[src/rtl/fp_addsub_pipe.sv]
// fp_addsub_pipe: parametrised 3-stage floating-point adder/subtractor.
// Round-to-nearest-even, denormals flushed to zero, valid/ready stall.
module fp_addsub_pipe #(
  parameter int EXP_W = 8,
  parameter int MAN_W = 23
) (
  input  logic                 clk_i,
  input  logic                 rst_i,
  input  logic [EXP_W+MAN_W:0] a_i,
  input  logic [EXP_W+MAN_W:0] b_i,
  input  logic                 sub_i,
  input  logic                 vld_i,
  output logic                 rdy_o,
  output logic [EXP_W+MAN_W:0] answer_o,
  output logic [1:0]           num_status_o,
  output logic                 vld_o,
  input  logic                 rdy_i
);
  localparam int W  = EXP_W + MAN_W + 1;
  localparam int FW = MAN_W + 4;
  localparam int SW = FW + 1;
  localparam int PW = $clog2(SW);
  localparam int LW = (EXP_W > PW) ? EXP_W : PW;
  localparam int XW = LW + 2;
  localparam logic [EXP_W-1:0] EMAX = '1;
  localparam logic signed [XW-1:0] EMAX_X = XW'((2 ** EXP_W) - 1);
  localparam logic signed [XW-1:0] E_ONE = XW'(1);
  localparam logic [1:0] ST_NORM = 2'b00;
  localparam logic [1:0] ST_ZERO = 2'b01;
  localparam logic [1:0] ST_INF  = 2'b10;
  localparam logic [1:0] ST_NAN  = 2'b11;
  localparam logic [W-1:0] QNAN =
    {1'b0, EMAX, 1'b1, {(MAN_W-1){1'b0}}};

  logic en;
  assign en    = !(vld_o && !rdy_i);
  assign rdy_o = en;

  logic             sa, sb, swap;
  logic             nan_a, nan_b, inf_a, inf_b;
  logic             zero_a, zero_b;
  logic [EXP_W-1:0] ea, eb, e_big, d;
  logic [MAN_W:0]   ma, mb, m_big, m_sml;
  logic [2*FW-1:0]  wide;
  logic [FW-1:0]    aligned;
  int               sh;

  always_comb begin
    sa      = a_i[W-1];
    sb      = b_i[W-1] ^ sub_i;
    ea      = a_i[W-2:MAN_W];
    eb      = b_i[W-2:MAN_W];
    nan_a   = (ea == EMAX) && (a_i[MAN_W-1:0] != '0);
    nan_b   = (eb == EMAX) && (b_i[MAN_W-1:0] != '0);
    inf_a   = (ea == EMAX) && (a_i[MAN_W-1:0] == '0);
    inf_b   = (eb == EMAX) && (b_i[MAN_W-1:0] == '0);
    zero_a  = (ea == '0);
    zero_b  = (eb == '0);
    ma      = zero_a ? '0 : {1'b1, a_i[MAN_W-1:0]};
    mb      = zero_b ? '0 : {1'b1, b_i[MAN_W-1:0]};
    swap    = {eb, mb} > {ea, ma};
    e_big   = swap ? eb : ea;
    m_big   = swap ? mb : ma;
    m_sml   = swap ? ma : mb;
    d       = swap ? (eb - ea) : (ea - eb);
    // low half of the wide shift catches every bit lost to sticky
    sh      = (int'(d) > FW) ? FW : int'(d);
    wide    = {m_sml, 3'b000, {FW{1'b0}}} >> sh;
    aligned = {wide[2*FW-1:FW+1], wide[FW] | (|wide[FW-1:0])};
  end

  logic             s1_vld, s1_nan, s1_inf, s1_isg;
  logic             s1_zng, s1_sgn, s1_sub;
  logic [EXP_W-1:0] s1_exp;
  logic [MAN_W:0]   s1_mbig;
  logic [FW-1:0]    s1_msml;

  always_ff @(posedge clk_i or posedge rst_i) begin
    if (rst_i) begin
      s1_vld  <= 1'b0;
      s1_nan  <= 1'b0;
      s1_inf  <= 1'b0;
      s1_isg  <= 1'b0;
      s1_zng  <= 1'b0;
      s1_sgn  <= 1'b0;
      s1_sub  <= 1'b0;
      s1_exp  <= '0;
      s1_mbig <= '0;
      s1_msml <= '0;
    end else if (en) begin
      s1_vld  <= vld_i;
      s1_nan  <= nan_a || nan_b || (inf_a && inf_b && (sa != sb));
      s1_inf  <= inf_a || inf_b;
      s1_isg  <= inf_a ? sa : sb;
      s1_zng  <= zero_a && zero_b && sa && sb;
      s1_sgn  <= swap ? sb : sa;
      s1_sub  <= sa != sb;
      s1_exp  <= e_big;
      s1_mbig <= m_big;
      s1_msml <= aligned;
    end
  end

  logic [SW-1:0] sum;

  always_comb begin
    if (s1_sub)
      sum = {1'b0, s1_mbig, 3'b000} - {1'b0, s1_msml};
    else
      sum = {1'b0, s1_mbig, 3'b000} + {1'b0, s1_msml};
  end

  logic             s2_vld, s2_nan, s2_inf, s2_isg;
  logic             s2_zng, s2_sgn;
  logic [EXP_W-1:0] s2_exp;
  logic [SW-1:0]    s2_sum;

  always_ff @(posedge clk_i or posedge rst_i) begin
    if (rst_i) begin
      s2_vld <= 1'b0;
      s2_nan <= 1'b0;
      s2_inf <= 1'b0;
      s2_isg <= 1'b0;
      s2_zng <= 1'b0;
      s2_sgn <= 1'b0;
      s2_exp <= '0;
      s2_sum <= '0;
    end else if (en) begin
      s2_vld <= s1_vld;
      s2_nan <= s1_nan;
      s2_inf <= s1_inf;
      s2_isg <= s1_isg;
      s2_zng <= s1_zng;
      s2_sgn <= s1_sgn;
      s2_exp <= s1_exp;
      s2_sum <= sum;
    end
  end

  logic [PW-1:0]         pos, lz;
  logic [FW-1:0]         norm;
  logic signed [XW-1:0]  e_n, e_r;
  logic                  up;
  logic [MAN_W+1:0]      mr;
  logic [MAN_W-1:0]      man_out;
  logic [W-1:0]          res;
  logic [1:0]            st;

  always_comb begin
    pos = '0;
    for (int i = 0; i < SW; i++)
      if (s2_sum[i]) pos = PW'(i);
    lz = PW'(FW - 1) - pos;
    if (s2_sum[SW-1]) begin
      norm = {s2_sum[SW-1:2], |s2_sum[1:0]};
      e_n  = XW'(s2_exp) + E_ONE;
    end else begin
      norm = s2_sum[FW-1:0] << lz;
      e_n  = XW'(s2_exp) - XW'(lz);
    end
    up      = norm[2] & (norm[1] | norm[0] | norm[3]);
    mr      = {1'b0, norm[FW-1:3]} + (MAN_W+2)'(up);
    e_r     = e_n;
    man_out = mr[MAN_W-1:0];
    if (mr[MAN_W+1]) begin
      e_r     = e_n + E_ONE;
      man_out = mr[MAN_W:1];
    end
    res = {s2_sgn, e_r[EXP_W-1:0], man_out};
    st  = ST_NORM;
    if (s2_nan) begin
      res = QNAN;
      st  = ST_NAN;
    end else if (s2_inf) begin
      res = {s2_isg, EMAX, {MAN_W{1'b0}}};
      st  = ST_INF;
    end else if (s2_sum == '0) begin
      res = {s2_zng, {(W-1){1'b0}}};
      st  = ST_ZERO;
    end else if (e_r >= EMAX_X) begin
      res = {s2_sgn, EMAX, {MAN_W{1'b0}}};
      st  = ST_INF;
    end else if (e_r < E_ONE) begin
      res = {s2_sgn, {(W-1){1'b0}}};
      st  = ST_ZERO;
    end
  end

  always_ff @(posedge clk_i or posedge rst_i) begin
    if (rst_i) begin
      vld_o        <= 1'b0;
      answer_o     <= '0;
      num_status_o <= ST_ZERO;
    end else if (en) begin
      vld_o <= s2_vld;
      if (s2_vld) begin
        answer_o     <= res;
        num_status_o <= st;
      end
    end
  end
endmodule

[config.mk]
export PLATFORM = asap7
export DESIGN_NAME = fp_addsub_pipe
export DESIGN_NICKNAME = d
export VERILOG_FILES = /design/src/rtl/fp_addsub_pipe.sv
export SDC_FILE = /design/constraint.sdc
export NUM_CORES = 1
export LEC_CHECK = 0
export BUFFER_PORTS_ARGS = -buffer_cell BUFx3_ASAP7_75t_R
export CORE_MARGIN = 1
export CORE_UTILIZATION = 23
export CORNER = TC
export DETAILED_ROUTE_END_ITERATION = 8
export HOLD_SLACK_MARGIN = 2.0
export SETUP_SLACK_MARGIN = 15.0
export SLEW_MARGIN = 20
export SYNTH_ARGS = -nofsm -noshare
export SYNTH_HDL_FRONTEND = slang
export SYNTH_SLANG_ARGS = --single-unit
[constraint.sdc]
# times in ps, capacitances in fF
create_clock -name clk_i -period 780 [get_ports clk_i]
set_input_delay 78 -clock clk_i [delete_from_list [all_inputs] [get_ports clk_i]]
set_output_delay 78 -clock clk_i [all_outputs]
set_load 0.5 [all_outputs]
==> flow_summary.toml, run 1 <==
[run_status]
status = "completed"

[timing]
min_period_ps = 779
slew_headroom_pct = 33.6
rsz0062_at_grt = "yes"
period_share_pct = 99.9
finalMaxSlewViolations = 0
setup_viol = 0
worstMarginPinSlew_ps = 212
fin_skew_ps = 10.3
fmax_ghz = 1.28
hold_viol = 0

[final_layout]
diodes = 0
final_cell_mix = "BUFx3, AO21x1, INVx1"
final_cell_area_um2 = 288
area_growth_pct = 18.4
layout_commonest_cell = "BUFx3"
num-nets-final = 2477
drive_gt1_share_pct = 42.4

[logic_synthesis]
ys_seq_area_share_pct = 22.2
synth_area_um2 = 244
synth_cells = 2036
syn_avg_cell_area_um2 = 0.120
ys_ff_latch = 143
ys_types = 51
async_flop_share_pct = 100
yosys_warnings = 1
synth-main-ff-cell = "DFFASRHQNx1"

[power_and_ir_drop]
cellLeakagePower_uw = 0.235
power.total_uw = 1860
p_comb_share_pct = 65.9
power_frac_seq_pct = 19.2
power.density_nw_per_um2 = 6440
power.share.clock_pct = 15.0
peakVddDrop_v = 0.00319
internal_power_uw = 1080
switching_share_pct = 41.7
p_sw_uw = 775

[detailed_routing]
via_count = 21100
wl_per_cell_um = 2.46
m2_length_um = 2780
viasPerCell = 7.76
first_pass_iters = 4
drc = 0
wl_m3_um = 3150
dr_wl_m4_um = 631
highest_layer = "M5"
detail-route-antenna-nets = 0
drt-total-wl_um = 6700
drt_iter0_drc = 629

[critical_path]
cp.required_ps = 853
reg2reg_slack_ps = 1
rr_startpoint = "s2_sum[3]"
regToRegEndpoint = "answer_o[10]"
arrival_ps = 852
end_kind = "register"
cp-start-kind = "register"
r2r_cells = 26
crit_type = "reg2reg"
path_max_fanout = 23

[clock_tree]
clock_latency_ps = 84
clk_pin_slew_ps = 15
cts_tree = "built"
root_buffer = "BUFx8"
cts_made_buffers = 17
clock_path_buffers = 2
htree_num_levels = 4
clock-sinks = 143

[placement]
placed_cell_area_um2 = 280
dpl.hpwl_um = 5410
port_buffers = 104
gp_congestion = 0.581

[die]
die_area_um2 = 1190
rows = 120
initial_core_util_pct = 23.1
fp.dieW_um = 34.5
io_pins = 105
die_h_um = 34.5
core_um2 = 1050

[flow_run]
maxCapViolCount = 0

[grt]
grt_max_degree = 79
globalRouteOverflowTotal = 0
grt_pass1_vias = 18500
grt_pass1_wl_um = 10200
grt_use_total_pct = 6.60

[worst_hold_path]
min_to = "s1_vld"
whs_path_depth = 2
hp-start = "vld_i"
hold_class = "in2reg"
kinds of logic (layout without fill, tap and decap cells):
family | count (synthesis) | in the layout | share of synthesized area (%)
XOR/XNOR | 89 | 89 | 5.86
adder cells (fa/ha/maj) | 36 | 36 | 2.06
AND/OR/NAND/NOR | 691 | 691 | 26.1
buffers and inverters | 320 | 559 | 7.76
AO/OA/AOI/OAI | 756 | 756 | 35.9
other | 1 | 143 | 0.0180
flip-flops | 143 | 143 | 22.2
synth_stat cells (all sizes together), types with 7 or more instances:
library cell	count	area [um2]
AND2	166	14.6
AND3	96	8.40
AND4	27	2.76
AND5	12	1.40
AO21	239	20.9
AO211	7	1.63
AO22	24	3.16
AO221	36	5.25
AO31	9	2.10
AO32	45	5.25
AO33	27	3.94
AOI21	50	5.83
AOI211	12	2.10
AOI22	9	1.31
BUF	146	11.3
DFFASRHQN	143	54.2
INV	174	7.63
MAJ	32	4.20
NAND2	129	11.3
NAND3	7	1.12
NOR2	58	5.13
NOR3	12	1.92
OA21	109	11.1
OA211	87	10.1
OA22	17	2.48
OAI21	43	5.02
OAI22	16	2.33
OR2	62	5.42
OR3	69	6.04
OR4	37	3.78
OR5	16	1.87
XNOR2	59	9.48
XOR2	30	4.81
cell type report:
cell class | count | area (um2)
Tie cell | 143 | 6.25
Inverter | 174 | 7.76
Multi-Input combinational cell | 1572 | 171
Tap cell | 301 | 8.78
Sequential cell | 143 | 54.2
Clock buffer | 18 | 5.48
Fill cell | 4753 | 765
Clock inverter | 14 | 2.55
Timing Repair Buffer | 353 | 32.5
power by group through the flow:
stage               sequential (uW)  combinational (uW)  clock, uW
finish                          357                1220        278
global route                    363                1280        289
CTS                             357                1220        281
detailed placement              361                1220          0
global placement                361                1220          0
floorplan                       340                 982          0
sequential cells by signal, indices dropped and copies added, names as in the netlist, 2 cells and up:
signal and count:
s1_mbig 24, num_status_o 2, answer_o 32, s2_sum 28, s2_exp 8, s1_exp 8
s1_msml 27
stage by stage:
stage	setup TNS (ps)	hold slack [ps]	setup WS (ps)	util (%)	std cells
global placement	-43.4	59.8	-27.2	26.6	2685
finish	0	16.6	1.04	27.4	2718
CTS	0	15.7	0.372	27.4	2718
global route	-729	12.6	-27.6	27.4	2718
floorplan	-2393	57.3	-80.8	-	2178
detailed placement	-60.1	60.1	-32.6	26.6	2685
worst max-delay path, cell delays in order, from the launching register on:
cell and delay (ps):
DFFASRHQNx1 60, AND2x2 26, OA211x2 30, OA211x2 32
OA211x2 33, OA211x2 33, OAI21x1 21, AOI21x1 20
NAND2x2 18, AND2x4 22, INVx4 7, FAx1 24
INVx1 20, NAND2x1 17, AO221x1 31, OAI21x1 12
OR4x1 39, OA211x2 39, OR3x1 33, OR2x2 27
XOR2x2 30, NOR3x1 15, AND3x1 31, XNOR2x2 40
OR4x1 40, BUFx6f 26, AO32x1 33
repair_timing:
| item | CTS | global route |
|---|---|---|
| resized for setup | 0 | 2 |
| pin swaps | 2 | 1 |
| hold buffers | 0 | 0 |
| setup endpoints to repair | 32 | 34 |
| setup buffers | 1 | 0 |
worst max-delay path by stage:
| stage | to | start | cells after the start |
|---|---|---|---|
| 2_1_floorplan | answer_o[11] | s2_sum[2] | 27 |
| 3_3_place_gp | s1_msml[0] | a_i[26] | 23 |
| 3_5_place_dp | s1_msml[0] | a_i[26] | 22 |
| 4_1_cts | answer_o[16] | s2_sum[3] | 26 |
| 5_1_grt | answer_o[20] | s2_sum[3] | 26 |
| 6_report | answer_o[10] | s2_sum[3] | 26 |
per-layer routing:
| metal | track usage (%) | vias up |
|---|---|---|
| M2 | 16.9 | 11700 |
| M4 | 1.36 | 98 |
| M1 | - | 8050 |
| M6 | 0 | 0 |
| M7 | 0 | - |
| M5 | 1.08 | 0 |
| M3 | 12.8 | 1288 |
Note: power is estimated with default switching activity, not from simulation.
==> run 2: changes to the inputs <==
--- a/config.mk
+++ b/config.mk
@@ -9,6 +9,7 @@
 export CORE_MARGIN = 1
 export CORE_UTILIZATION = 23
 export CORNER = TC
+export CTS_BUF_LIST = BUFx8_ASAP7_75t_R
 export DETAILED_ROUTE_END_ITERATION = 8
 export HOLD_SLACK_MARGIN = 2.0
 export SETUP_SLACK_MARGIN = 15.0
==> run 2 against run 1 <==
Net effect: clock skew decreased by 3.1 ps; total power decreased by 4.6%; setup slack improved by 3.2 ps; register-to-register slack gained 3 ps; die area unchanged; final cell count unchanged; critical path type unchanged; largest cell class unchanged.
==> flow_summary.toml, run 2 (synthesis gave the netlist of run 1 again) <==
[die]
io_pins = 105
fp.dieW_um = 34.5
core_um2 = 1050
die_h_um = 34.5
rows = 120
initial_core_util_pct = 23.1
die_area_um2 = 1190

[placement]
port_buffers = 104
gp_congestion = 0.581
dpl.hpwl_um = 5410

[timing]
slew_headroom_pct = 34.1
fmax_ghz = 1.29
fin_skew_ps = 7.21
hold_viol = 0
finalMaxSlewViolations = 0
setup_viol = 0
min_period_ps = 776
worstMarginPinSlew_ps = 211
whs_ps = 30.3
period_share_pct = 99.5
rsz0062_at_grt = "yes"

[flow_run]
maxCapViolCount = 0

[clock_tree]
clock_path_buffers = 2
htree_num_levels = 4
cts_made_buffers = 17
root_buffer = "BUFx8"
clk_pin_slew_ps = 19
cts_tree = "built"
clock-sinks = 143
clock_latency_ps = 71
holdBufCountCts = 0

[critical_path]
crit_path_frequent_cell = "OA211x2"
path_max_fanout = 23
cp-start-kind = "register"
regToRegEndpoint = "answer_o[10]"
cp.required_ps = 841
reg2reg_slack_ps = 4
rr_startpoint = "s2_sum[3]"
crit_slowest_cell = "DFFASRHQNx1"
end_kind = "register"
r2r_cells = 26
crit_type = "reg2reg"
arrival_ps = 836
slowest_delay_ps = 61

[power_and_ir_drop]
peakVddDrop_v = 0.00288
p_comb_share_pct = 69.0
internal_power_uw = 1010
p_sw_uw = 761
cellLeakagePower_uw = 0.231
switching_share_pct = 42.9
power.total_uw = 1770
power.density_nw_per_um2 = 6200
power.share.clock_pct = 10.9
power_frac_seq_pct = 20.1

[grt]
grt_pass1_wl_um = 10200
grt_pass1_vias = 18500
grt_use_total_pct = 6.59
globalRouteOverflowTotal = 0
grt_max_degree = 79

[final_layout]
top_regs = "answer_o: 32 flops, s2_sum: 28 flops, s1_msml: 27 flops"
num-nets-final = 2477
regMostFlops = "answer_o"
diodes = 0
area_growth_pct = 17.4
largest_reg_flops = 32
drive_gt1_share_pct = 42.4
layout_commonest_cell = "BUFx3"
final_cell_mix = "BUFx3, AO21x1, INVx1"

[worst_hold_path]
min_to = "s1_vld"
whs_path_depth = 2
hp-start = "vld_i"
hold_class = "in2reg"

[detailed_routing]
first_pass_iters = 4
drt-total-wl_um = 6690
wl_per_cell_um = 2.46
via_count = 21100
detail-route-antenna-nets = 0
drc = 0
viasPerCell = 7.78
drt_iter0_drc = 610

[run_status]
status = "completed"
## run 2: changes by cell type in the layout (fill, tap and decap cells not counted)
cell / change
INVx2: -1
BUFx8: +16
INVx1: +1
BUFx16f: -16
## run 2: metal layers
layer,vias up,global-route usage (%),routed length [um]
M3,1258,12.8,3160
M2,11700,16.8,2790
M4,103,1.47,615
M1,8050,-,-
M7,-,0,0
M5,0,0.988,129
M6,0,0,0
## run 2: what timing repair did
action                     CTS  global route
resized for setup            0             1
setup buffers                1             0
setup endpoints to repair   31            33
hold endpoints to repair     0             0
pin swaps                    2             1
## run 2: how the worst max path moves through the flow
stage | startpoint | endpoint | cells after the start
3_3_place_gp | a_i[26] | s1_msml[0] | 23
2_1_floorplan | s2_sum[2] | answer_o[11] | 27
6_report | s2_sum[3] | answer_o[10] | 26
4_1_cts | s2_sum[3] | answer_o[16] | 26
5_1_grt | s2_sum[3] | answer_o[16] | 26
3_5_place_dp | a_i[26] | s1_msml[0] | 22
## run 2: through the flow
step	area (um2)	util [%]	setup slack, ps	TNS [ps]	instances
2_1_floorplan	251	-	-80.8	-2393	2178
3_3_place_gp	280	26.6	-27.2	-43.4	2685
3_5_place_dp	280	26.6	-32.6	-60.1	2685
4_1_cts	286	27.2	2.02	0	2718
5_1_grt	286	27.2	-22.1	-531	2718
6_report	286	27.2	4.23	0	2718
## run 2: critical path, delay by kind of cell (launching register included)
kind                       cells  cell delay, ps
AOI/OAI and AO/OA             10             285
and+or+nand+nor               10             268
xor gates and xnor gates       2              70
DFF                            1              61
buffers and inverters          3              53
adders and majority gates      1              25
## run 2: area by class of cell
type / count / area, um2
Fill cell: 4773 / 767
Clock buffer: 18 / 3.15
Sequential cell: 143 / 54.2
Clock inverter: 14 / 2.55
Multi-Input combinational cell: 1572 / 171
Tap cell: 301 / 8.78
Tie cell: 143 / 6.25
Inverter: 174 / 7.74
Timing Repair Buffer: 353 / 32.5
## run 2: power groups by stage
stage / clock network (uW) / logic, uW / registers, uW
3_5_place_dp: 0 / 1220 / 361
5_1_grt: 203 / 1280 / 362
3_3_place_gp: 0 / 1220 / 361
6_report: 193 / 1220 / 356
2_1_floorplan: 0 / 982 / 340
4_1_cts: 196 / 1220 / 356
==> run 3: changes to the inputs <==
--- a/config.mk
+++ b/config.mk
@@ -9,9 +9,10 @@
 export CORE_MARGIN = 1
 export CORE_UTILIZATION = 23
 export CORNER = TC
-export CTS_BUF_LIST = BUFx8_ASAP7_75t_R
+export CTS_BUF_LIST = BUFx2_ASAP7_75t_R BUFx4_ASAP7_75t_R BUFx8_ASAP7_75t_R
 export DETAILED_ROUTE_END_ITERATION = 8
 export HOLD_SLACK_MARGIN = 2.0
+export PLACE_DENSITY_LB_ADDON = 0.05
 export SETUP_SLACK_MARGIN = 15.0
 export SLEW_MARGIN = 20
 export SYNTH_ARGS = -nofsm -noshare
==> run 3 against run 2 <==
Net effect: the flow now finishes with violations (negative setup slack); first-iteration DRC count shrank 13%; total power up 6.0%; non-clock buffer count grew 81; global-route usage is 2.1 points higher; final cell count is 3.0% higher; critical path depth grew 1; core utilization is 0.59 points higher; sequential share of layout area is 0.40 points lower; largest power group unchanged; highest routed layer unchanged.
==> flow_summary.toml, run 3 (synthesis gave the netlist of run 1 again) <==
[power_and_ir_drop]
p_sw_uw = 814
power.density_nw_per_um2 = 6430
switching_share_pct = 43.3
power_frac_seq_pct = 18.7
peakVddDrop_v = 0.00187
internal_power_uw = 1060
p_comb_share_pct = 71.7
power.share.clock_pct = 9.7
power.total_uw = 1880
cellLeakagePower_uw = 0.242

[clock_tree]
cts_tree = "built"
clock_latency_ps = 73
root_buffer = "BUFx8"
cts_made_buffers = 17
clock_path_buffers = 2
htree_num_levels = 4
clock-sinks = 143
clk_pin_slew_ps = 17

[final_layout]
regMostFlops = "answer_o"
diodes = 0
layout_commonest_cell = "BUFx3"
num-nets-final = 2558
largest_reg_flops = 32
layout.area.seq_um2 = 54.2
drive_gt1_share_pct = 44.5
final_cell_mix = "BUFx3, AO21x1, INVx1"
n_fill_cell = 5127
top_regs = "answer_o: 32 flops, s2_sum: 28 flops, s1_msml: 27 flops"
area_growth_pct = 19.9
post-route-util_pct = 27.7
multi_input_area_um2 = 171

[timing]
min_period_ps = 796
hold_viol = 0
fmax_ghz = 1.26
worstMarginPinSlew_ps = 202
period_share_pct = 102
fin_skew_ps = 6.41
rsz0062_at_grt = "yes"
finalMaxSlewViolations = 0
setup_slack_ps = -15.5
slew_headroom_pct = 36.9
whs_ps = 26.7
setup_viol = 33

[grt]
grt_use_total_pct = 8.69
grt_pass1_wl_um = 12600
grt_pass1_vias = 19800
grt_max_degree = 109
globalRouteOverflowTotal = 0

[worst_hold_path]
hold_class = "in2async"

[detailed_routing]
drc = 0
m2_length_um = 3530
highest_layer = "M5"
drt_iter0_drc = 530
viasPerCell = 7.91
first_pass_iters = 4
detail-route-antenna-nets = 0
drt-total-wl_um = 8800
wl_m3_um = 4670
dr_wl_m4_um = 399
wl_per_cell_um = 3.14
via_count = 22100

[die]
die_h_um = 34.5
initial_core_util_pct = 23.1
fp.dieW_um = 34.5
io_pins = 105
core_um2 = 1050
die_area_um2 = 1190
rows = 120

[critical_path]
arrival_ps = 846
crit_type = "reg2reg"
path_max_fanout = 8
crit_start = "s2_sum[2]"
cp-start-kind = "register"
end_kind = "register"
rr_startpoint = "s2_sum[2]"
cp.required_ps = 830

[run_status]
violations = "negative setup slack"
status = "finished, violations left"

[flow_run]
maxCapViolCount = 0

[placement]
dpl.hpwl_um = 7050
dp_slack_ps = -35.1
port_buffers = 104
gp_congestion = 0.577
## run 3: cell types whose count changed in the layout (fill, tap and decap cells not counted), sizes merged
cell,change
INV,+2
CKINVDC,-4
BUF,+83
## run 3: layout make-up
class,count,share of cell area (%)
multi-input cells,1572,58.5
flip-flops and latches,143,18.5
repair buffers,434,13.6
well taps,301,3.00
inverters,174,2.65
tie cells,143,2.14
clock buffers,20,1.13
clock inverters,12,0.429
## run 3: power groups by stage
stage	Clock, uW	Combinational (uW)	Sequential (uW)
global placement	0	1350	357
CTS	188	1360	353
floorplan	0	982	340
global route	195	1410	358
finish	181	1350	351
detailed placement	0	1350	358
## run 3: metrics by stage
step	area [um2]	TNS, ps	std cells
3_5_place_dp	286	-634	2753
4_1_cts	292	-344	2796
2_1_floorplan	251	-2393	2178
6_report	292	-382	2799
5_1_grt	292	-1083	2799
3_3_place_gp	286	-612	2753
## run 3: path summary, 6_finish.rpt
| kind | end | slack [ps] | cells past startpoint |
|---|---|---|---|
| setup / recovery | answer_o[29] | -16 | 27 |
| hold / removal | s1_sgn | 27 | 2 |
| setup reg to reg | answer_o[29] | -16 | 27 |
| hold reg to reg | s2_vld | 55 | 1 |
| max in group asynchronous | s1_mbig[8] | 589 | 3 |
| min in group clk_i | s1_vld | 28 | 2 |
## run 3: routing by layer
| metal | GRT usage (%) | vias up |
|---|---|---|
| M4 | 1.30 | 132 |
| M2 | 19.4 | 12800 |
| M3 | 19.4 | 935 |
| M6 | 0 | 0 |
| M5 | 1.75 | 0 |
| M7 | 0 | - |
| M1 | - | 8211 |
## run 3: repair_timing
item,in CTS,in global routing
setup buffers,9,2
resized for setup,5,10
hold buffers,0,0
pin swaps,6,7
gates cloned,2,1
endpoints found under the setup margin,33,35
## run 3: critical path, stage by stage, from the launching register on
cell	delay [ps]
DFFASRHQNx1	62
AND2x2	25
OA211x2	30
OA211x2	32
OA211x2	33
OA211x2	35
OAI21x1	21
AOI21x1	20
NAND2x2	18
AND2x4	22
INVx4	8
FAx1	25
INVx1	21
NAND2x1	17
AO221x1	31
OAI21x1	12
OR4x1	40
OA211x2	39
OR3x2	37
BUFx6f	21
OR4x1	35
AND2x2	22
OR4x1	38
OR3x1	30
AND4x2	25
AOI211x1	20
BUFx6f	28
AO221x1	22
